--- config.mk ---
export PLATFORM = ihp-sg13g2
export DESIGN_NAME = ttl_nand_st_filter_flat
export DESIGN_NICKNAME = d
export VERILOG_FILES = /design/src/rtl/ttl_nand_st_filter_pkg.sv /design/src/rtl/ttl_nand_st_filter_if.sv /design/src/rtl/ttl_nand_st_filter_chan.sv /design/src/rtl/ttl_nand_st_filter.sv /design/src/flat_wrapper.sv
export SDC_FILE = /design/constraint.sdc
export NUM_CORES = 1
export LEC_CHECK = 0
export ABC_AREA = 1
export BUFFER_PORTS_ARGS = -buffer_cell sg13g2_buf_1
export CAP_MARGIN = 20
export CORE_AREA = 18 18 81 84
export CTS_CLUSTER_DIAMETER = 40
export DETAILED_ROUTE_END_ITERATION = 10
export DIE_AREA = 0 0 99 102
export PLACE_DENSITY_LB_ADDON = 0.12
export SYNTH_ARGS = -nofsm -noshare
export SYNTH_HDL_FRONTEND = slang
export SYNTH_SLANG_ARGS = --single-unit
--- constraint.sdc ---
create_clock -name clk -period 0.8 [get_ports clk]
set_clock_uncertainty 0.15 [all_clocks]
set_input_delay 0.08 -clock clk [delete_from_list [all_inputs] [get_ports clk]]
set_output_delay 0.08 -clock clk [all_outputs]
set_load 0.02 [all_outputs]
--- src/rtl/ttl_nand_st_filter_pkg.sv ---
// Shared definitions for the NAND Schmitt-trigger filter: defaults, counter sizing
// and the per-channel state names.
package ttl_filter_pkg;

    localparam int   FILTER_DEF  = 3;
    localparam logic RST_VAL_DEF = 1'b1;

    typedef enum logic {
        ST_STABLE = 1'b0,
        ST_QUAL   = 1'b1
    } chan_state_e;

    // Width needed to hold counts 0..filter, never narrower than one bit.
    function automatic int cnt_width(input int filter);
        int w;
        w = $clog2(filter + 1);
        return (w < 1) ? 1 : w;
    endfunction

endpackage

--- src/rtl/ttl_nand_st_filter_if.sv ---
// Bus bundle for ttl_nand_st_filter: sample strobe, gate inputs and filtered outputs.
// TTL_NAND_ST_EDGE_EN adds the rise/fall pulse outputs.
interface ttl_nand_st_filter_if #(
    parameter int WIDTH = 4
);
    logic             en;
    logic [WIDTH-1:0] a;
    logic [WIDTH-1:0] b;
    logic [WIDTH-1:0] y;
    logic [WIDTH-1:0] busy;
`ifdef TTL_NAND_ST_EDGE_EN
    logic [WIDTH-1:0] rise;
    logic [WIDTH-1:0] fall;

    modport master (output en, a, b, input y, busy, rise, fall);
    modport slave  (input en, a, b, output y, busy, rise, fall);
`else
    modport master (output en, a, b, input y, busy);
    modport slave  (input en, a, b, output y, busy);
`endif
endinterface

--- src/rtl/ttl_nand_st_filter_chan.sv ---
// One filter channel: sample register, stability counter and filtered output.
// TTL_NAND_ST_EDGE_EN adds registered rise/fall pulses on each output commit.
module ttl_st_chan
    import ttl_filter_pkg::*;
#(
    parameter int   FILTER  = FILTER_DEF,
    parameter logic RST_VAL = RST_VAL_DEF
) (
    input  logic clk,
    input  logic clr,
    input  logic en,
    input  logic raw,
    output logic y,
    output logic busy
`ifdef TTL_NAND_ST_EDGE_EN
    ,
    output logic rise,
    output logic fall
`endif
);

    // A filter length below one behaves as one.
    localparam int FILT_EFF = (FILTER < 1) ? 1 : FILTER;
    localparam int CNT_W    = cnt_width(FILT_EFF);
    localparam logic [CNT_W-1:0] CNT_LAST = CNT_W'(FILT_EFF - 1);

    logic             s_q, s_d;
    logic             y_q, y_d;
    logic [CNT_W-1:0] cnt_q, cnt_d;
    chan_state_e      state;

    always_comb begin
        s_d   = s_q;
        y_d   = y_q;
        cnt_d = cnt_q;
        if (en) begin
            s_d = raw;
            if (s_q == y_q) begin
                // Sample agrees with the output again: drop any pending change.
                cnt_d = '0;
            end else if (cnt_q == CNT_LAST) begin
                y_d   = s_q;
                cnt_d = '0;
            end else begin
                cnt_d = cnt_q + 1'b1;
            end
        end
    end

    always_ff @(posedge clk) begin
        if (clr) begin
            s_q   <= RST_VAL;
            y_q   <= RST_VAL;
            cnt_q <= '0;
        end else begin
            s_q   <= s_d;
            y_q   <= y_d;
            cnt_q <= cnt_d;
        end
    end

    assign state = ((cnt_q == '0) && (s_q == y_q)) ? ST_STABLE : ST_QUAL;

    always_ff @(posedge clk) begin
        if (!clr) begin
            assert (cnt_q <= CNT_LAST);
            assert (!(cnt_q != '0 && state == ST_STABLE));
        end
    end

    assign y    = y_q;
    assign busy = (cnt_q != '0);

`ifdef TTL_NAND_ST_EDGE_EN
    logic rise_q, rise_d;
    logic fall_q, fall_d;

    // Pulses line up with the first cycle in which y shows its new level.
    always_comb begin
        rise_d = y_d & ~y_q;
        fall_d = ~y_d & y_q;
    end

    always_ff @(posedge clk) begin
        if (clr) begin
            rise_q <= 1'b0;
            fall_q <= 1'b0;
        end else begin
            rise_q <= rise_d;
            fall_q <= fall_d;
        end
    end

    assign rise = rise_q;
    assign fall = fall_q;
`endif

endmodule

--- src/rtl/ttl_nand_st_filter.sv ---
// Multi-channel 2-input NAND with clocked time-domain hysteresis per channel.
// Define TTL_NAND_ST_EDGE_EN to get per-channel rise/fall commit pulses.
module ttl_nand_st_filter
    import ttl_filter_pkg::*;
#(
    parameter int   WIDTH   = 4,
    parameter int   FILTER  = FILTER_DEF,
    parameter logic RST_VAL = RST_VAL_DEF
) (
    input  logic                  clk,
    input  logic                  clr,
    ttl_nand_st_filter_if.slave   bus
);

    logic [WIDTH-1:0] raw;
    logic [WIDTH-1:0] y_w;
    logic [WIDTH-1:0] busy_w;
`ifdef TTL_NAND_ST_EDGE_EN
    logic [WIDTH-1:0] rise_w;
    logic [WIDTH-1:0] fall_w;
`endif

    generate
        for (genvar gi = 0; gi < WIDTH; gi++) begin : g_chan
            assign raw[gi] = ~(bus.a[gi] & bus.b[gi]);

            ttl_st_chan #(
                .FILTER  (FILTER),
                .RST_VAL (RST_VAL)
            ) u_chan (
                .clk  (clk),
                .clr  (clr),
                .en   (bus.en),
                .raw  (raw[gi]),
                .y    (y_w[gi]),
                .busy (busy_w[gi])
`ifdef TTL_NAND_ST_EDGE_EN
                ,
                .rise (rise_w[gi]),
                .fall (fall_w[gi])
`endif
            );
        end
    endgenerate

    assign bus.y    = y_w;
    assign bus.busy = busy_w;
`ifdef TTL_NAND_ST_EDGE_EN
    assign bus.rise = rise_w;
    assign bus.fall = fall_w;
`endif

endmodule

--- src/flat_wrapper.sv ---
// flat-port wrapper written by rule: the top's interface ports become plain ports
module ttl_nand_st_filter_flat import ttl_filter_pkg::*;
#(
    parameter int   WIDTH   = 4,
    parameter int   FILTER  = FILTER_DEF,
    parameter logic RST_VAL = RST_VAL_DEF
)
  (clk, clr, bus_en, bus_a, bus_b, bus_y, bus_busy);
  ttl_nand_st_filter_if #(.WIDTH(WIDTH)) bus_i ();
  input  logic clk;
  input  logic clr;
  input wire logic [$bits(bus_i.en)-1:0] bus_en;
  input wire logic [$bits(bus_i.a)-1:0] bus_a;
  input wire logic [$bits(bus_i.b)-1:0] bus_b;
  output wire logic [$bits(bus_i.y)-1:0] bus_y;
  output wire logic [$bits(bus_i.busy)-1:0] bus_busy;
  assign bus_i.en = bus_en;
  assign bus_i.a = bus_a;
  assign bus_i.b = bus_b;
  assign bus_y = bus_i.y;
  assign bus_busy = bus_i.busy;
  ttl_nand_st_filter #(.WIDTH(WIDTH), .FILTER(FILTER), .RST_VAL(RST_VAL)) u_core (.clk(clk), .clr(clr), .bus(bus_i));
endmodule
==> metrics.cfg, run 1 <==
[clock_network]
clock_path_buffers = 2
path_clk_slew_ns = 0.05
htreeDepth = 2
cts-root-buf = buf_2
cts_buffers = 5
insertion_delay_ns = 0.18
cts_sinks = 16
cts_tree = done

[sta]
rsz0062_at_grt = yes
setup_slack_ns = -0.0163
min_period_ns = 0.816
relSlewSlack = 0.930
tightest_slew_ns = 0.175
slew_viol_final = 0
setup_viol = 3
max_freq_mhz = 1230
finalHoldViolations = 0
min_period_over_period = 1.02
drv_fanout = 0

[drt]
first_pass_iters = 3
wirelength_mm = 2.60
num_vias = 736
post-route-drc-count = 0
viasPerCell = 4.75
drt_iter0_drc = 27
metal2_length_mm = 1.53
ant_nets = 0
detail_route.wl_per_cell_um = 16.8
wl_metal4_um = 0
route.metal3.wl_mm = 1.07

[worst_hold_path]
hold_class = input pin to flip-flop
min_from = bus_en

[placed_design]
place_area_um2 = 1730
io_buffers = 18
dp_slack_ns = 0.00707
placedCellCount = 131
place_congestion = 0.476
dp_hpwl_mm = 1.84

[logic_synthesis]
yosys.area.top_type = dfrbpq_1
synth_top_area_frac = 0.514
synth_flop_cell = dfrbpq_1
synthMostInstantiatedCell = a21oi_1
yosysSeqAreaShare = 0.514
yosys_warnings = 1
postSynthCellCount = 102
yosys-top-cells-area = dfrbpq_1 51%, a21oi_1 12%, nand2b_1 4.8%
synth.avg_cell_area_um2 = 15.0
syn_area_um2 = 1530
synthTopCellsByCount = 20 x a21oi_1, 16 x dfrbpq_1, 9 x inv_1
ys_ff_latch = 16
synth.distinct_cells = 16

[grt]
grt_usage = 0.0402
grt_overflow = 0
grt_max_degree = 9
grt_pass1_wl_mm = 4.28
antenna_found_initial = 0
grt_pass1_vias = 739

[setup_path]
max_stage_delay_ns = 0.21
startpoint = u_core.g_chan[2].u_chan.cnt_q[0]
reg2regPathDepth = 4
worst_path_max_delay_cell = dfrbpq_2
arrival_ns = 0.59
worstPathRequired_ns = 0.57
critical_path_class = flip-flop to primary output
path_depth = 3
path_buf_inv = 2
worstSetupEndpoint = bus_busy[2]
r2r_slack_ns = 0
critPathMaxFanout = 3
critPathCaptureType = primary output
crit_family = flip-flops
crit_path_cell_trace = nor2_2 -> inv_2 -> buf_8
reg2reg_from = u_core.g_chan[2].u_chan.cnt_q[1]
start_kind = flip-flop
r2r-end = u_core.g_chan[2].u_chan.y

[power_and_ir_drop]
p_total_mw = 1.67
power_density_nw_per_um2 = 789
max-vdd-ir-drop_mv = 5.90
leakage_nw = 130

[floorplanning]
core-area_um2 = 4010
taps = 0
io_pins = 19
die-area_um2 = 10100
die_x_um = 99
initial_core_util = 0.381
num_rows = 17
die_h_um = 102

[final_layout]
final_nets = 168
finalNonFillerCells = 155
area_growth_pct = 38.5
multi_input_area_um2 = 597
design_area_um2 = 2110
utilization = 0.527
drive_above_1_share = 0.258
n_antenna_cell = 0
ff_latch_area_um2 = 804
nFillCells = 239

[outcome]
failed_checks = negative setup slack
status = complete, but fails checks

[flow_run]
maxCapViolCount = 0

report_power, final:
group | internal (mW) | switching (mW)
Sequential | 1.10 | 0.0226
Clock | 0.124 | 0.175
Combinational | 0.137 | 0.113
layout by cell type (no fill, tap or decap):
cell type / instances
nor2_1: 3
inv_2: 5
tiehi: 16
a21oi_2: 1
buf_2: 13
buf_1: 23
dfrbpq_2: 11
nor2b_1: 4
buf_8: 5
dlygate4sd3_1: 8
xor2_1: 4
o21ai_1: 8
inv_1: 5
a21oi_1: 19
dfrbpq_1: 5
nor2_2: 5
nand2b_1: 8
nand2_1: 8
nand3_1: 4
timing repair:
action / in CTS / in global routing
endpoints found under the setup margin: 4 / 18
pin swaps: 3 / 9
setup buffers: 8 / 3
gates resized for setup: 22 / 11
hold buffers: 8 / 0
endpoints found under the hold margin: 4 / 0
worst min path at each step:
stage | end | slack, ns | cells past startpoint
global route | u_core.g_chan[1].u_chan.cnt_q[1] | 0.009 | 3
finish | u_core.g_chan[1].u_chan.cnt_q[1] | 0.01 | 3
floorplan | u_core.g_chan[0].u_chan.s_q | 0.08 | 2
CTS | u_core.g_chan[1].u_chan.cnt_q[1] | 0.006 | 3
global placement | u_core.g_chan[0].u_chan.s_q | 0.14 | 3
detailed placement | u_core.g_chan[3].u_chan.s_q | 0.14 | 3
sequential cells by signal (all words and copies together) (netlist names):
| signal | flops |
|---|---|
| u_core.g_chan.u_chan.s_q | 4 |
| u_core.g_chan.u_chan.cnt_q | 8 |
| u_core.g_chan.u_chan.y | 4 |
layout make-up:
class | count | area share
Clock buffer | 5 | 0.0215
Tie cell | 16 | 0.0549
Timing Repair Buffer | 44 | 0.231
Sequential cell | 16 | 0.380
Multi-Input combinational cell | 64 | 0.282
Inverter | 10 | 0.0300
worst register-to-register path, stage delays in order, from the launching register on:
cell and delay (ns):
dfrbpq_2 0.20, buf_2 0.09, nand3_1 0.11, a21oi_1 0.09
nand2b_1 0.06
cell families (layout without fill, tap and decap cells):
group                  Yosys count  count (layout)  share of synthesized area
other                            1              16                    0.00476
flip-flops                      16              16                      0.514
AO/OA/AOI/OAI                   28              28                      0.166
XOR/XNOR                         4               4                     0.0380
buffers and inverters           21              59                      0.106
AND/OR/NAND/NOR                 32              32                      0.171
metrics by stage:
| step | hold WS, ns | setup TNS (ns) |
|---|---|---|
| floorplan | 0.0771 | 0 |
| global placement | 0.138 | 0 |
| detailed placement | 0.143 | 0 |
| CTS | 0.00632 | -0.0769 |
| global route | 0.00937 | -0.621 |
| finish | 0.0145 | -0.0252 |
per-layer routing:
metal   global-route usage  share of wire  vias up
Metal1                   -              -      425
Metal2              0.0973           0.59      311
Metal3              0.0661           0.41        0
Metal4                   0              0        0
Metal5                   0              0        -
(Power assumes the default switching activity.)
==> inputs of run 2 (changes only) <==
Settings changed: CORE_AREA 18 18 81 84 to 24 24 87 90, DIE_AREA 0 0 99 102 to 0 0 111 114, GPL_ROUTABILITY_DRIVEN from default to 0.
==> metrics.cfg, run 2 (synthesis results as in run 1) <==
[grt]
grt_pass1_wl_mm = 4.41
antenna_found_initial = 0
grt_usage = 0.0342
grt_max_degree = 9
grt_pass1_vias = 709
grt_overflow = 0

[floorplanning]
die_h_um = 114
die-area_um2 = 12700
core-area_um2 = 3800
taps = 0
die_x_um = 111
num_rows = 16
io_pins = 19
initial_core_util = 0.401

[power_and_ir_drop]
power_density_nw_per_um2 = 774
max-vdd-ir-drop_mv = 7.62
p_total_mw = 1.71
combPwrFrac = 0.159
clockPowerShare = 0.182
p_int_mw = 1.38
leakage_nw = 117
seqPwrFrac = 0.660
p_sw_mw = 0.330
p_sw_frac = 0.194

[flow_run]
maxCapViolCount = 0

[clock_network]
htreeDepth = 2
cts_buffers = 5
clock_path_buffers = 2
insertion_delay_ns = 0.20
cts-root-buf = buf_2
cts_sinks = 16
cts_tree = done
path_clk_slew_ns = 0.05

[placed_design]
dp_hpwl_mm = 1.98
io_buffers = 18

[setup_path]
critPathCaptureType = primary output
arrival_ns = 0.61
critPathMaxFanout = 2
startpoint = u_core.g_chan[2].u_chan.cnt_q[1]
critical_path_class = flip-flop to primary output
reg2regPathDepth = 5
worstPathRequired_ns = 0.57
start_kind = flip-flop
r2r-end = u_core.g_chan[0].u_chan.cnt_q[0]
worstSetupEndpoint = bus_busy[2]
r2r_slack_ns = -0.01
reg2reg_from = u_core.g_chan[0].u_chan.cnt_q[1]

[sta]
finalHoldViolations = 0
setup_slack_ns = -0.0419
finalSetupTns_ns = -0.106
setup_viol = 6
relSlewSlack = 0.932
max_freq_mhz = 1190
tightest_slew_ns = 0.170
min_period_over_period = 1.05
holdWs_ns = 0.0261
min_period_ns = 0.842
slew_viol_final = 0
rsz0062_at_grt = yes
drv_fanout = 0

[drt]
route.metal3.wl_mm = 1.24
viasPerCell = 4.78
first_pass_iters = 4
post-route-drc-count = 0
drt_iter0_drc = 30
wl_metal4_um = 11
metal2_length_mm = 1.69
wirelength_mm = 2.94
ant_nets = 0
detail_route.wl_per_cell_um = 18.5
num_vias = 760

[final_layout]
mostFrequentLayoutCells = 23 x buf_1, 18 x a21oi_1, 16 x tiehi, 14 x dfrbpq_2, 13 x buf_2
area_growth_pct = 44.4
layout_commonest_cell = buf_1
drive_above_1_share = 0.289
largest_reg_flops = 8
largest_register = u_core.g_chan.u_chan.cnt_q
final_nets = 172
ff_latch_area_um2 = 809
n_antenna_cell = 0
multi_input_area_um2 = 602
nFillCells = 202

[worst_hold_path]
hold_class = input pin to flip-flop

[outcome]
failed_checks = negative setup slack
status = complete, but fails checks

## run 2: stage by stage
stage                     area, um2  worst slack (ns)   util  instances
after floorplan                1630             0.114      -        117
after global placement         1730           0.00955  0.455        131
after detailed placement       1730           0.00601  0.455        131
after CTS                      2100           -0.0158  0.552        154
after global routing           2200            -0.102  0.579        159
final                          2200           -0.0419  0.579        159
## run 2: worst min-delay path by stage
stage                     cells past startpoint                          endpoint      from  slack [ns]
final                                         3  u_core.g_chan[1].u_chan.cnt_q[1]    bus_en        0.03
after global routing                          3  u_core.g_chan[1].u_chan.cnt_q[1]    bus_en        0.03
after CTS                                     3  u_core.g_chan[1].u_chan.cnt_q[0]    bus_en        0.03
after detailed placement                      3       u_core.g_chan[3].u_chan.s_q  bus_b[3]        0.15
after global placement                        3       u_core.g_chan[2].u_chan.s_q  bus_a[2]        0.14
after floorplan                               2       u_core.g_chan[0].u_chan.s_q  bus_a[0]        0.08
## run 2: metal layers
layer	vias to the layer above	GRT usage	part of all wire
Metal1	432	-	-
Metal2	322	0.0926	0.58
Metal4	0	0	0.0037
Metal3	6	0.0500	0.42
Metal5	-	0	0
## run 2: power by group through the flow
stage | clock [mW] | combinational [mW] | sequential, mW
2_1_floorplan | 0 | 0.127 | 1.12
3_3_place_gp | 0 | 0.160 | 1.12
3_5_place_dp | 0 | 0.162 | 1.12
4_1_cts | 0.315 | 0.248 | 1.12
5_1_grt | 0.356 | 0.296 | 1.13
6_report | 0.310 | 0.270 | 1.13
## run 2: worst max-delay path, cell delays in order (launching register included)
cell      delay, ns
dfrbpq_2       0.21
nor2_2         0.08
inv_2          0.05
buf_8          0.08
## run 2: repair_timing
action,4_1_cts,5_1_grt
setup buffers,8,6
resized for setup,24,19
endpoints found under the hold margin,6,0
endpoints found under the setup margin,4,20
hold buffers,10,0
pin swaps,4,9
## run 2: cell type report
cell class	instances	share of cell area
flip-flops and latches	16	0.367
multi-input cells	64	0.273
inverters	10	0.0288
tie cells	16	0.0527
clock buffers	5	0.0206
repair buffers	48	0.257
==> inputs of run 3 (changes only) <==
Settings changed: SETUP_SLACK_MARGIN from default to 0.3.
==> metrics.cfg, run 3 (synthesis results as in run 1) <==
[sta]
relSlewSlack = 0.959
setup_slack_ns = -0.0246
holdWs_ns = -0.0610
max_freq_mhz = 1210
slew_viol_final = 0
min_period_ns = 0.825
rsz0062_at_grt = yes
setup_viol = 5
finalHoldViolations = 4
drv_fanout = 0
min_period_over_period = 1.03
tightest_slew_ns = 0.104

[drt]
drt_iter0_drc = 38
viasPerCell = 4.78
num_vias = 741
ant_nets = 0
detail_route.wl_per_cell_um = 18.2
post-route-drc-count = 0
wirelength_mm = 2.82
first_pass_iters = 4

[setup_path]
start_kind = flip-flop
worst_path_max_delay_cell = dfrbpq_2
arrival_ns = 0.59
worstPathRequired_ns = 0.57
critPathCaptureType = primary output
critical_path_class = flip-flop to primary output
max_stage_delay_ns = 0.21
critPathMaxFanout = 2
crit_path_cell_trace = nor2_2 -> inv_2 -> buf_8

[final_layout]
n_antenna_cell = 0
area_growth_pct = 43.8
nFillCells = 222
design_area_um2 = 2190
final_nets = 167
drive_above_1_share = 0.361
utilization = 0.577
finalNonFillerCells = 155
largest_reg_flops = 8
mostFrequentLayoutCells = 24 x buf_1, 16 x a21oi_1, 16 x dfrbpq_2, 16 x tiehi, 12 x buf_8
layout_commonest_cell = buf_1
largest_register = u_core.g_chan.u_chan.cnt_q

[grt]
grt_pass1_wl_mm = 4.66
grtUsagemetal2 = 0.0899
grt_overflow = 0
grt.busiest_layer = Metal2
antenna_found_initial = 0
grt_usage = 0.0349
use_metal4 = 0
grt_max_degree = 9
use_metal3 = 0.0546
grt_pass1_vias = 799

[floorplanning]
io_pins = 19
taps = 0
num_rows = 16
core-area_um2 = 3800
initial_core_util = 0.401
die-area_um2 = 12700
die_x_um = 111
die_h_um = 114

[power_and_ir_drop]
power_density_nw_per_um2 = 785
max-vdd-ir-drop_mv = 4.81
p_total_mw = 1.72
leakage_nw = 114

[outcome]
failed_checks = negative hold slack, negative setup slack
status = complete, but fails checks

[clock_network]
cts_buffers = 5
cts_sinks = 16
insertion_delay_ns = 0.19
htreeDepth = 2
cts-root-buf = buf_2
cts_tree = done
clock_path_buffers = 2
path_clk_slew_ns = 0.06

[flow_run]
maxCapViolCount = 0

[placed_design]
placedCellCount = 134
io_buffers = 18
dp_hpwl_mm = 2.09
place_area_um2 = 1770
dp_slack_ns = -0.0107

[worst_hold_path]
hold_class = input pin to flip-flop

==> run 3: changes by cell type in the layout (fill, tap and decap cells not counted), sizes merged <==
cell | before | now
buf | 43 | 49
dlygate4sd2 | 1 | 0
dlygate4sd3 | 9 | 0
==> run 3: what timing repair did <==
item	CTS	global route
endpoints found under the setup margin	24	24
endpoints found under the hold margin	4	4
gates cloned	0	0
pin swaps	9	8
setup buffers	11	4
resized for setup	41	8
==> run 3: power breakdown <==
part	internal (mW)	switching [mW]	total, mW
Clock	0.138	0.186	0.324
Sequential	1.10	0.0274	1.13
Combinational	0.149	0.118	0.268
==> run 3: metrics by stage <==
step	TNS [ns]	hold WS [ns]
2_1_floorplan	0	0.0771
3_3_place_gp	0	0.132
3_5_place_dp	-0.0117	0.142
4_1_cts	-0.0407	-0.0599
5_1_grt	-0.557	-0.0661
6_report	-0.0571	-0.0610
==> run 3: layout make-up <==
| type | count | area, um2 | area share |
|---|---|---|---|
| clock buffers | 6 | 52.6 | 0.0240 |
| inverters | 10 | 65.3 | 0.0298 |
| multi-input cells | 64 | 613 | 0.280 |
| flip-flops and latches | 16 | 813 | 0.371 |
| tie cells | 16 | 116 | 0.0529 |
| repair buffers | 43 | 533 | 0.243 |
==> run 3: worst max-delay path, delay by kind of cell, from the launching register on <==
family / cells / cell delay, ns
flip-flops: 1 / 0.21
AND/OR/NAND/NOR: 1 / 0.08
buffers and inverters: 2 / 0.12
==> run 3: per-layer routing <==
layer	routed length (um)	share of wire
Metal5	0	0
Metal3	1190	0.42
Metal4	21	0.0074
Metal2	1610	0.57
==> run 3: worst paths after layout <==
kind                            slack (ns)                              from  depth (start not counted)                               end
worst min register to register        0.20  u_core.g_chan[3].u_chan.cnt_q[1]                          2  u_core.g_chan[3].u_chan.cnt_q[1]
worst max register to register       -0.01  u_core.g_chan[0].u_chan.cnt_q[1]                          5  u_core.g_chan[0].u_chan.cnt_q[0]
worst min-delay path                 -0.06                          bus_a[0]                          3       u_core.g_chan[0].u_chan.s_q
worst max-delay path                 -0.02  u_core.g_chan[0].u_chan.cnt_q[1]                          3                       bus_busy[0]
